[src/rtl/int2flt.sv]
// Sequential int16 -> IEEE-754 binary16 converter. Reads a little-endian int16
// from data memory, normalizes one bit per clock, rounds to nearest even, writes back.
module int2flt #(
    parameter int              ADDR_W   = 8,
    parameter logic [ADDR_W-1:0] IN_ADDR  = 8'd0,
    parameter logic [ADDR_W-1:0] OUT_ADDR = 8'd2
) (
    input  logic              clk,
    input  logic              reset,
    input  logic              start,
    output logic              done,
    output logic [ADDR_W-1:0] dm_addr,
    output logic              dm_wr_en,
    output logic [7:0]        dm_wdata,
    input  logic [7:0]        dm_rdata
);

    typedef enum logic [3:0] {
        IDLE, RD_LO, RD_HI, PREP, NORM, PACK, WR_LO, WR_HI, DONE
    } state_t;

    localparam logic [ADDR_W-1:0] IN_ADDR_HI  = IN_ADDR + ADDR_W'(1);
    localparam logic [ADDR_W-1:0] OUT_ADDR_HI = OUT_ADDR + ADDR_W'(1);

    state_t      state, next_state;
    logic        start_q;
    logic        trig;
    logic [7:0]  lo, hi;
    logic        sign;
    logic [15:0] mag;
    logic [3:0]  s;
    logic [15:0] res;

    logic [15:0] mag_abs;
    logic [4:0]  exp_raw, exp_fin;
    logic [9:0]  frac;
    logic        guard, sticky, round_up;
    logic [10:0] frac_sum;
    logic [15:0] res_c;

    logic [ADDR_W-1:0] addr_d;
    logic [7:0]        wdata_d;
    logic              wr_en_d, done_d;

    assign trig = start_q & ~start;

    // Negating 0x8000 wraps back to 0x8000, which is the right unsigned magnitude.
    assign mag_abs = hi[7] ? (16'd0 - {hi, lo}) : {hi, lo};

    assign exp_raw  = 5'd30 - {1'b0, s};
    assign frac     = mag[14:5];
    assign guard    = mag[4];
    assign sticky   = |mag[3:0];
    assign round_up = guard & (sticky | frac[0]);
    assign frac_sum = {1'b0, frac} + {10'd0, round_up};
    // A carry out leaves frac_sum[9:0] at zero, so only the exponent needs bumping.
    assign exp_fin  = exp_raw + {4'd0, frac_sum[10]};
    assign res_c    = (mag == 16'd0) ? 16'h0000 : {sign, exp_fin, frac_sum[9:0]};

    // NOTE: every always_comb output gets a default first so no latch is inferred.
    always_comb begin
        next_state = state;
        unique case (state)
            IDLE:    if (trig) next_state = RD_LO;
            RD_LO:   next_state = RD_HI;
            RD_HI:   next_state = PREP;
            PREP:    next_state = (mag_abs == 16'd0 || mag_abs[15]) ? PACK : NORM;
            NORM:    if (mag[14]) next_state = PACK;
            PACK:    next_state = WR_LO;
            WR_LO:   next_state = WR_HI;
            WR_HI:   next_state = DONE;
            DONE:    next_state = IDLE;
            default: next_state = IDLE;
        endcase
    end

    // Outputs are decoded from next_state and registered, so they are glitch-free.
    always_comb begin
        addr_d  = '0;
        wdata_d = '0;
        wr_en_d = 1'b0;
        done_d  = 1'b0;
        unique case (next_state)
            RD_LO: addr_d = IN_ADDR;
            RD_HI: addr_d = IN_ADDR_HI;
            WR_LO: begin
                addr_d  = OUT_ADDR;
                wdata_d = res_c[7:0];
                wr_en_d = 1'b1;
            end
            WR_HI: begin
                addr_d  = OUT_ADDR_HI;
                wdata_d = res[15:8];
                wr_en_d = 1'b1;
            end
            DONE:    done_d = 1'b1;
            default: ;
        endcase
    end

    // NOTE: sequential state uses non-blocking assignments so all flops update together.
    always_ff @(posedge clk or posedge reset) begin
        if (reset) begin
            state    <= IDLE;
            start_q  <= 1'b0;
            done     <= 1'b0;
            dm_wr_en <= 1'b0;
            dm_addr  <= '0;
            dm_wdata <= '0;
        end else begin
            state    <= next_state;
            start_q  <= start;
            done     <= done_d;
            dm_wr_en <= wr_en_d;
            dm_addr  <= addr_d;
            dm_wdata <= wdata_d;
        end
    end

    always_ff @(posedge clk or posedge reset) begin
        if (reset) begin
            lo   <= '0;
            hi   <= '0;
            sign <= 1'b0;
            mag  <= '0;
            s    <= '0;
            res  <= '0;
        end else begin
            unique case (state)
                RD_LO: lo <= dm_rdata;
                RD_HI: hi <= dm_rdata;
                PREP: begin
                    sign <= hi[7];
                    mag  <= mag_abs;
                    s    <= 4'd0;
                end
                NORM: begin
                    mag <= {mag[14:0], 1'b0};
                    s   <= s + 4'd1;
                end
                PACK:    res <= res_c;
                default: ;
            endcase
        end
    end

endmodule

[config.mk]
export PLATFORM = ihp-sg13g2
export DESIGN_NAME = int2flt
export DESIGN_NICKNAME = d
export VERILOG_FILES = /design/src/rtl/int2flt.sv
export SDC_FILE = /design/constraint.sdc
export NUM_CORES = 1
export LEC_CHECK = 0
export BUFFER_PORTS_ARGS = -buffer_cell sg13g2_buf_1
export CAP_MARGIN = 20
export CORE_ASPECT_RATIO = 1.1
export CORE_UTILIZATION = 50
export CTS_CLUSTER_SIZE = 4
export DETAILED_ROUTE_END_ITERATION = 7
export GPL_TIMING_DRIVEN = 0
export PLACE_DENSITY = 0.85
export SLEW_MARGIN = 15
export SYNTH_ARGS = -nofsm -noshare
export SYNTH_HDL_FRONTEND = slang
export SYNTH_SLANG_ARGS = --single-unit
export TNS_END_PERCENT = 50
[constraint.sdc]
create_clock -name clk -period 1.45 [get_ports clk]
set_input_delay 0.29 -clock clk [delete_from_list [all_inputs] [get_ports clk]]
set_output_delay 0.29 -clock clk [all_outputs]
set_load 0.01 [all_outputs]
Yosys cells after proc, flatten, opt, wreduce, memory -nomap -nowiden:

Cells that the tools add are included.

* bitwise gates (word level): 4
* mux-type cells: 12
* shift operators: 0
* reduce and logical (&&, ||, !) cells: 7
* eq/ne operators: 11
* add/sub/neg operators: 5
* multiply operators: 0
* divide/modulo/power cells: 0
* magnitude comparators: 0

Operators with widths (number)
* 16-bit logical NOT: 2
* 16-bit two-way mux: 2
* 16-bit case mux with 2 select lines: 1
* 4-bit case mux with 8 select lines: 1
* 4-bit by 3-bit equality test with 1-bit output, second input constant: 6
* 8-bit case mux with 2 select lines: 1
* 1-bit by 16-bit subtractor with 16-bit output, first input constant: 1
* 4-bit by 2-bit equality test with 1-bit output, second input constant: 3
* 10-bit by 1-bit adder with 11-bit output: 1
* 4-bit two-way mux: 2
* 4-bit case mux with 2 select lines: 1
* 2-bit case mux with 3 select lines: 1
* 5-bit by 1-bit adder with 5-bit output: 1
* 5-bit by 4-bit subtractor with 5-bit output, first input constant: 1
* 4-bit by 1-bit adder with 4-bit output, second input constant: 1
* 4-bit by 1-bit equality test with 1-bit output, second input constant: 1
* 4-bit equality test, second input constant: 1
* 4-bit logical NOT: 1
* 4-bit OR reduction: 1
* 1-bit two-way mux: 3
* 1-bit bitwise AND: 2
* 2-bit nonzero test: 1
* 2-bit OR reduction: 1
* 1-bit logical OR: 1
* other kinds (2): 2

* bits in writable memories: 0
* bits in latches: 0
* bits in registers: 76
* word-level logic and storage cells: 51
* memories kept: 0
* output and inout bits: 18
* bits in read-only memories: 0
* bits of input ports: 11

Depth between registers and ports, before layout:

Gate-level depths: netlist of the first run.

* depth after elaboration: 9
* mapped depth: 7
* gate-level depth less buffers: 4

Worst setup path after synthesis of the first run:

OpenSTA, ideal clock, no wires.

* path type: reg-to-reg
* start point: reg lo[0]
* end point: reg mag[15]
* path buffers: 1
* arrival: 947 ps
* setup slack: 374 ps
* required time: 1321 ps
* library setup time: 129 ps
* cell stages (with the launch flop): 6
* path through: dfrbpq_1 nor4_2 and3_1 buf_8 nand4_1 o21ai_1

* longest elaborated chain between the ends: 3

RTL lines
* from (decl): RTL line 28 `logic [7:0] lo, hi;`
* from (signal assigned): RTL line 130 `RD_LO: lo <= dm_rdata;`
* 1-bit by 16-bit subtractor with 16-bit output: RTL line 48 `assign mag_abs = hi[7] ? (16'd0 - {hi, lo}) : {hi, lo};`
* 16-bit two-way mux: RTL line 48
* 16-bit case mux with 2 select lines: RTL line 129 `unique case (state)`
* to (signal assigned): RTL line 134 `mag <= mag_abs;`
* to (signal assigned): RTL line 138 `mag <= {mag[14:0], 1'b0};`
* to (decl): RTL line 30 `logic [15:0] mag;`

Every way passes these cells.
A chain may end at the register's enable or synchronous reset.

==> results_dict.tcl, run 1 <==
set metrics [dict create \
    syn_area_um2 5659 \
    critPathTopFamily "buffers and inverters" \
    grt_use_metal4 0.0004525 \
    clock-sinks 60 \
    postSynthCellCount 322 \
    htreeDepth 4 \
    intPower_w 0.005047 \
    violations "max-fanout violations" \
    cp-start-kind "register" \
    ys_ff_latch 60 \
    max_freq_mhz 730.7 \
    slew_violations 0 \
    nNetsFinal 413 \
    leakagePower_nw 315.9 \
    avgSynthCellArea_um2 17.57 \
    io_buffers 22 \
    firstDrtPassIters 4 \
    place_ws_ps -101.5 \
    grt_pass1_wl_um 16170 \
    path_class "register to register" \
    fill_cells 601 \
    die_area_um2 20000 \
    vias_per_cell 6.577 \
    avgRoutedWirePerCell_um 25.33 \
    cts-root-buf "buf_4" \
    r2r_slack_ps 80 \
    min_delay_worst_endpoint "hi[6]" \
    synth-xor-area-share 0.05643 \
    grt_usage 0.07324 \
    first_global_vias 2544 \
    p_per_area_nw_per_um2 1078 \
    worstMarginPinSlew_ps 325.6 \
    fin_crit_sh 0.9438 \
    core_um2 11050 \
    drive_above_1_share 0.1188 \
    yosys.area_share.simple 0.1988 \
    path_clk_slew_ps 30 \
    numCtsBuffers 17 \
    wl_metal4_um 506 \
    period_minus_slack_ps 1369 \
    rsz0062_at_grt "yes" \
    ant_nets 0 \
    metal2_length_um 5646 \
    p_total_w 0.007065 \
    worstPathCellList "buf_2 > nand2b_1 > buf_4 > buf_1 > nor2_2 > buf_2 > buf_2 > nand4_1 > nand4_1" \
    cap_violations 0 \
    outcome "finished, violations left" \
    crit_buf_inv 5 \
    vias 2657 \
    initial_core_util 0.5122 \
    critPathMaxFanout 8 \
    min-delay-start "dm_rdata[6]" \
    critPathCaptureType "register" \
    taps 0 \
    worst_path_max_delay_cell "dfrbpq_1" \
    synth_comb_area_leader "simple AND/OR/NAND/NOR gates" \
    peakVddDrop_uv 12220 \
    grt_util_metal2 0.1939 \
    startpoint "done" \
    clock-skew-final_ps 9.190 \
    cp_common_cell "buf_2" \
    worstPathArrival_ps 1570 \
    n_antenna_cell 0 \
    p_seq_frac 0.526 \
    drc 0 \
    synth-compound-area-share 0.1310 \
    ys_types 35 \
    worstReg2RegStart "done" \
    hold_viol_final 0 \
    cts_tree "done" \
    reg2reg_to "mag[11]" \
    gp_congestion 0.4812 \
    setup_slack_ps 81.47 \
    switching_share 0.2856 \
    drv_fanout 1 \
    die_w_um 136.4 \
    required_ps 1650 \
    io_pins 29 \
    timing.slew.headroom 0.8702 \
    cp_slowest_stage_delay_ps 180 \
    dp_hpwl_um 7737 \
    wl_metal3_um 4080 \
    drt_iter0_markers 243 \
    clk_latency_ps 330 \
    reg2reg_depth 9 \
    antenna_found_initial 0 \
    ys.warnings.count 1 \
    power_frac_clock 0.183 \
    whs_path_depth 3 \
    grt_overflow 0 \
    cts_buffer_depth 2 \
    wirelength_um 10230 \
    synthMuxAreaShare 0.04201 \
    die_y_um 146.6 \
    final-setup-viol-count 0 \
    busiest_layer "Metal2" \
    rows 29 \
    hold_class "input pin to register" \
    pwr-share-comb 0.291 \
    grtUsagemetal3 0.1069 \
    grt_max_degree 17 \
    yosysSeqAreaShare 0.5195 \
    area_delta_synth_final_pct 15.81 \
    p_sw_w 0.002018 \
]
-- layout by cell type (no fill, tap or decap), types with 6 or more instances in the layout --
cell / n
buf_1: 59
a21oi_1: 6
xnor2_1: 14
inv_1: 18
a21o_1: 9
tielo: 6
mux2_1: 12
buf_8: 17
nor3_1: 9
dfrbpq_1: 60
a22oi_1: 16
o21ai_1: 36
nand4_1: 15
nand3_1: 8
buf_2: 12
nor4_1: 10
nand2_1: 33
xor2_1: 8
nor2_1: 9
-- stage by stage --
step | instances | util | hold slack, ps | instance area [um2] | TNS (ps)
floorplan | 327 | - | 261.4 | 5697 | 0
global placement | 349 | 0.5300 | 270.5 | 5857 | 0
detailed placement | 373 | 0.5458 | 248.5 | 6031 | -666.7
CTS | 394 | 0.5844 | 44.24 | 6457 | 0
global route | 404 | 0.5931 | 81.62 | 6554 | -141.1
finish | 404 | 0.5931 | 123.9 | 6554 | 0
-- synthesized netlist by cell type, drive strengths merged --
cell / n / share of area
or2: 3 / 0.0051
tielo: 1 / 0.0013
nor2: 12 / 0.017
nor4: 12 / 0.027
a22oi: 16 / 0.031
nand3b: 2 / 0.0045
xnor2: 14 / 0.036
a21oi: 6 / 0.0096
nand3: 8 / 0.013
or4: 1 / 0.0026
nor2b: 5 / 0.0080
and2: 4 / 0.0064
o21ai: 36 / 0.058
and3: 3 / 0.0067
nand2: 34 / 0.044
and4: 3 / 0.0077
inv: 15 / 0.014
a221oi: 5 / 0.013
a21o: 9 / 0.020
nand4: 15 / 0.029
mux2: 13 / 0.042
buf: 21 / 0.037
dfrbpq: 60 / 0.52
nand2b: 5 / 0.0080
xor2: 8 / 0.021
nor3: 11 / 0.020
-- cell type report --
class | instances | area (um2) | area share
Tie cell | 6 | 43.55 | 0.006645
Timing Repair Buffer | 56 | 428.2 | 0.06534
Inverter | 15 | 83.46 | 0.01274
Clock buffer | 17 | 391.9 | 0.05980
Clock inverter | 4 | 21.77 | 0.003322
Sequential cell | 60 | 2939 | 0.4485
Multi-Input combinational cell | 225 | 2439 | 0.3721
Buffer | 21 | 206.8 | 0.03156
-- cell families after synthesis --
family	count (synthesis)
compound gates	72
xor+xnor	22
buf+inv	36
flops	60
mux	13
other cells	1
simple gates	118
-- power by group through the flow --
stage / Clock, W / Sequential [W] / Combinational, W
6_report: 0.00129 / 0.00372 / 0.00206
5_1_grt: 0.00139 / 0.00379 / 0.00228
4_1_cts: 0.00132 / 0.00371 / 0.00198
3_5_place_dp: 0 / 0.00373 / 0.00194
3_3_place_gp: 0 / 0.00370 / 0.00176
2_1_floorplan: 0 / 0.00362 / 0.00144
-- registers in the layout, indices dropped and copies added, names as in the netlist --
register / cells
mag: 16
dm_wdata: 8
hi: 8
lo: 8
res: 8
s: 4
state: 3
dm_addr: 2
done: 1
sign: 1
start_q: 1
-- how the worst max path moves through the flow --
stage | endpoint | depth (start not counted) | slack [ps]
floorplan | mag[15] | 5 | 370
global placement | dm_addr[1] | 2 | 190
detailed placement | mag[8] | 10 | -100
CTS | mag[11] | 9 | 6
global route | mag[10] | 8 | -40
finish | mag[11] | 9 | 80
-- worst min-delay path, delay by kind of cell --
family / cells / cell delay [ps]
buffers and inverters: 1 / 60
AOI/OAI and AO/OA: 1 / 40
and+or+nand+nor: 1 / 40
-- timing repair --
| item | CTS | global route |
|---|---|---|
| pin swaps | 0 | 3 |
| hold buffers | 0 | 1 |
| hold endpoints to repair | 0 | 1 |
| resized for setup | 5 | 6 |
| setup buffers | 0 | 9 |
| endpoints found under the setup margin | 13 | 20 |
-- layer usage --
metal / share of wire / vias to the layer above
Metal1: - / 1360
Metal2: 0.55 / 1197
Metal3: 0.40 / 100
Metal4: 0.049 / 0
Metal5: 0 / -
(Power assumes the default switching activity.)
==> run 2, diff against run 1 <==
PLACE_DENSITY = 0.72   (was 0.85)
==> results_dict.tcl, run 2 (synthesized netlist as in run 1, its figures left out) <==
set metrics [dict create \
    path_clk_slew_ps 30 \
    hold_class "input pin to register" \
    max_freq_mhz 733.8 \
    placed_cell_area_um2 6038 \
    crit_buf_inv 2 \
    cts_buffer_depth 2 \
    worst_path_max_delay_cell "dfrbpq_1" \
    fin_crit_sh 0.9398 \
    final_cell_mix "dfrbpq_1, buf_1, o21ai_1" \
    outcome "finished, violations left" \
    drt_iter0_markers 153 \
    grt_use_metal4 0.001131 \
    timing.slew.headroom 0.8686 \
    cp_slowest_stage_delay_ps 260 \
    final_common_cell "dfrbpq_1" \
    busiest_layer "Metal2" \
    holdWs_ps 49.29 \
    rows 29 \
    top_register "mag" \
    path_class "register to register" \
    drive_above_1_share 0.1216 \
    grt_pass1_wl_um 16340 \
    min-delay-start "start" \
    grt_max_degree 17 \
    cts_tree "done" \
    cap_violations 0 \
    core_um2 11050 \
    final_cells 403 \
    p_sw_w 0.001997 \
    nNetsFinal 412 \
    htreeDepth 4 \
    reg2reg_depth 6 \
    power_frac_clock 0.185 \
    initial_core_util 0.5122 \
    ant_nets 0 \
    min_delay_worst_endpoint "start_q" \
    wirelength_um 9979 \
    die_area_um2 20000 \
    grt_overflow 0 \
    r2r_slack_ps 90 \
    clock-sinks 60 \
    period_minus_slack_ps 1363 \
    grt_util_metal2 0.1916 \
    n_antenna_cell 0 \
    antenna_found_initial 0 \
    setup_slack_ps 87.25 \
    die_w_um 136.4 \
    dp_cells 374 \
    drc 0 \
    final-setup-viol-count 0 \
    vias_per_cell 6.499 \
    dp_hpwl_um 7759 \
    grtUsagemetal3 0.1103 \
    taps 0 \
    worstReg2RegStart "mag[5]" \
    p_seq_frac 0.526 \
    clk_latency_ps 330 \
    numCtsBuffers 17 \
    cts-root-buf "buf_4" \
    place_ws_ps -103.7 \
    required_ps 1660 \
    die_y_um 146.6 \
    final_area_um2 6543 \
    rsz0062_at_grt "no" \
    gp_congestion 0.4618 \
    slew_violations 0 \
    cp-start-kind "register" \
    io_pins 29 \
    firstDrtPassIters 4 \
    hold_viol_final 0 \
    whs_path_depth 1 \
    grt_usage 0.07385 \
    p_total_w 0.007043 \
    intPower_w 0.005046 \
    critPathMaxFanout 8 \
    avgRoutedWirePerCell_um 24.76 \
    io_buffers 22 \
    pwr-share-comb 0.289 \
    violations "max-fanout violations" \
    ctsHoldBuffers 0 \
    largest_reg_flops 16 \
    area_delta_synth_final_pct 15.61 \
    critPathCaptureType "register" \
    worstPathCellList "and4_1 > buf_2 > buf_1 > nand4_1 > a221oi_1 > a21o_1" \
    drv_fanout 1 \
    leakagePower_nw 319.6 \
    first_global_vias 2601 \
    p_per_area_nw_per_um2 1076 \
    vias 2619 \
    peakVddDrop_uv 11890 \
    worstPathArrival_ps 1580 \
    reg2reg_to "res[11]" \
    critPathTopFamily "simple AND/OR/NAND/NOR gates" \
    worstMarginPinSlew_ps 329.6 \
    switching_share 0.2835 \
    clock-skew-final_ps 6.484 \
]
-- run 2: cell count changes in the layout (fill, tap and decap cells not counted), sizes merged --
cell,before,now
dlygate4sd3,1,0
-- run 2: timing repair --
action | 4_1_cts | 5_1_grt
endpoints found under the setup margin | 17 | 22
setup buffers | 1 | 7
gates resized for setup | 4 | 8
pin swaps | 1 | 1
-- run 2: final cells by class --
type / count / area (um2)
Buffer: 21 / 206.8
Clock inverter: 4 / 21.77
Multi-Input combinational cell: 225 / 2444
Clock buffer: 17 / 391.9
Inverter: 15 / 83.46
Fill cell: 584 / 4507
Tie cell: 6 / 43.55
Timing Repair Buffer: 55 / 411.9
Sequential cell: 60 / 2939
-- run 2: how the worst max path moves through the flow --
stage               startpoint          to  slack, ps  cells past startpoint
finish                  mag[5]     res[11]         90                      6
global placement         reset  dm_addr[1]        170                      2
global route              done     mag[11]          7                      9
CTS                   state[0]      mag[3]          5                     10
floorplan                lo[0]     mag[15]        370                      5
detailed placement    state[2]      mag[3]       -100                     10
-- run 2: routing by layer --
layer   vias to the layer above  wire (um)  part of all wire
Metal1                     1352          -                 -
Metal2                     1191       5319              0.53
Metal3                       76       4196              0.42
Metal4                        0        463             0.046
Metal5                        -          0                 0
-- run 2: metrics by stage --
stage          TNS (ps)  utilization
3_5_place_dp     -733.5       0.5465
3_3_place_gp          0       0.5300
4_1_cts               0       0.5856
6_report              0       0.5921
5_1_grt               0       0.5921
2_1_floorplan         0            -
-- run 2: worst reg2reg max path, stage by stage (launching register included) --
cell      delay [ps]
dfrbpq_1         260
and4_1           190
buf_2             80
buf_1            150
nand4_1          250
a221oi_1         190
a21o_1           140
-- run 2: power groups by stage --
| stage | Clock [W] | Combinational, W | Sequential, W |
|---|---|---|---|
| after floorplan | 0 | 0.00144 | 0.00362 |
| after global placement | 0 | 0.00179 | 0.00371 |
| after detailed placement | 0 | 0.00194 | 0.00373 |
| after CTS | 0.00132 | 0.00197 | 0.00371 |
| after global routing | 0.00140 | 0.00228 | 0.00379 |
| final | 0.00130 | 0.00204 | 0.00371 |
==> run 3, diff against run 2 <==
CORE_ASPECT_RATIO = 2   (was 1.1)
CORE_MARGIN = 24   (was unset)
==> results_dict.tcl, run 3 (synthesized netlist as in run 1, its figures left out) <==
set metrics [dict create \
    largest_reg_flops 16 \
    violations "max-fanout violations" \
    drt_iter0_markers 221 \
    period_minus_slack_ps 1365 \
    n_antenna_cell 0 \
    clk_latency_ps 290 \
    vias 2707 \
    cts_tree "done" \
    taps 0 \
    clock-skew-final_ps 6.533 \
    worstMarginPinSlew_ps 342.9 \
    timing.slew.headroom 0.8633 \
    hold_viol_final 0 \
    hold_class "input pin to register" \
    critPathCaptureType "register" \
    cp-start-kind "register" \
    cts-root-buf "buf_8" \
    max_freq_mhz 732.7 \
    die_w_um 123.2 \
    path_class "register to register" \
    vias_per_cell 6.768 \
    final-setup-viol-count 0 \
    area_delta_synth_final_pct 21.87 \
    dp_hpwl_um 8841 \
    rsz0062_at_grt "no" \
    outcome "finished, violations left" \
    drv_fanout 1 \
    register_area_um2 2939 \
    leakagePower_nw 304.0 \
    grt_overflow 0 \
    grt_pass1_wl_um 17270 \
    required_ps 1610 \
    die_y_um 198.5 \
    slew_violations 0 \
    io_pins 29 \
    antenna_found_initial 0 \
    cap_violations 0 \
    p_per_area_nw_per_um2 1171 \
    initial_core_util 0.5127 \
    io_buffers 22 \
    numCtsBuffers 17 \
    nNetsFinal 409 \
    setup_slack_ps 85.11 \
    clock-sinks 60 \
    drive_above_1_share 0.1250 \
    core_um2 11040 \
    grt_max_degree 17 \
    path_clk_slew_ps 30 \
    firstDrtPassIters 4 \
    cts_buffer_depth 2 \
    htreeDepth 4 \
    final_cells 400 \
    fill_cells 576 \
    place_ws_ps -129.8 \
    grt_usage 0.06658 \
    dp_cells 374 \
    final_common_cell "dfrbpq_1" \
    ant_nets 0 \
    first_global_vias 2530 \
    top_register "mag" \
    avgRoutedWirePerCell_um 28.60 \
    rows 39 \
    die_area_um2 24450 \
    drc 0 \
    worstPathArrival_ps 1530 \
    multi_input_area_um2 2444 \
    final_cell_mix "dfrbpq_1, buf_1, o21ai_1" \
    gp_congestion 0.4895 \
    peakVddDrop_uv 8304 \
    wirelength_um 11440 \
    fin_crit_sh 0.9413 \
    critPathMaxFanout 8 \
]
[run 3: layout make-up]
type                    count  area share
multi-input cells         225      0.3544
flip-flops and latches     60      0.4262
clock inverters             4    0.003157
inverters                  15     0.01210
plain buffers              21     0.02999
clock buffers              17      0.1087
repair buffers             52     0.05919
tie cells                   6    0.006314
[run 3: worst paths after layout]
path                         start       to  slack [ps]  depth (start not counted)
setup / recovery              done  mag[10]          90                          9
min in group asynchronous    reset     s[2]         410                          3
hold reg to reg            res[10]  res[10]         290                          2
hold / removal               start  start_q          90                          1
setup reg to reg              done  mag[10]          90                          9
max in group asynchronous    reset    lo[3]         490                          5
[run 3: what timing repair did]
item                                    in CTS  in global routing
gates resized for setup                      4                  8
setup buffers                                1                  4
endpoints found under the setup margin      16                 22
pin swaps                                    1                  2
hold buffers                                 0                  0
[run 3: critical path, stage by stage (launching register included)]
cell and delay (ps):
dfrbpq_1 180, buf_2 120, nand2b_1 100, buf_4 90, buf_2 130, nor2_1 120, buf_2 140, buf_2 140
nand4_1 140, nand4_1 60
[run 3: layer usage]
| layer | vias up | global-route usage | wire [um] |
|---|---|---|---|
| Metal5 | - | 0 | 0 |
| Metal1 | 1347 | - | - |
| Metal4 | 0 | 0.008247 | 1077 |
| Metal2 | 1251 | 0.1970 | 6396 |
| Metal3 | 109 | 0.07821 | 3965 |
[run 3: report_power, final]
| group | internal [W] | switching [W] |
|---|---|---|
| Combinational | 0.000958 | 0.00113 |
| Sequential | 0.00326 | 0.000476 |
| Clock | 0.00165 | 0.000601 |
[run 3: stage by stage]
| stage | power, W | setup TNS [ps] | util | area (um2) | hold slack [ps] |
|---|---|---|---|---|---|
| 2_1_floorplan | 0.005054 | 0 | - | 5697 | 261.4 |
| 3_3_place_gp | 0.005531 | 0 | 0.5306 | 5857 | 271.7 |
| 3_5_place_dp | 0.005712 | -1273 | 0.5470 | 6038 | 277.2 |
| 4_1_cts | 0.008012 | 0 | 0.6183 | 6826 | 84.50 |
| 5_1_grt | 0.008443 | 0 | 0.6248 | 6897 | 66.75 |
| 6_report | 0.008073 | 0 | 0.6248 | 6897 | 93.65 |
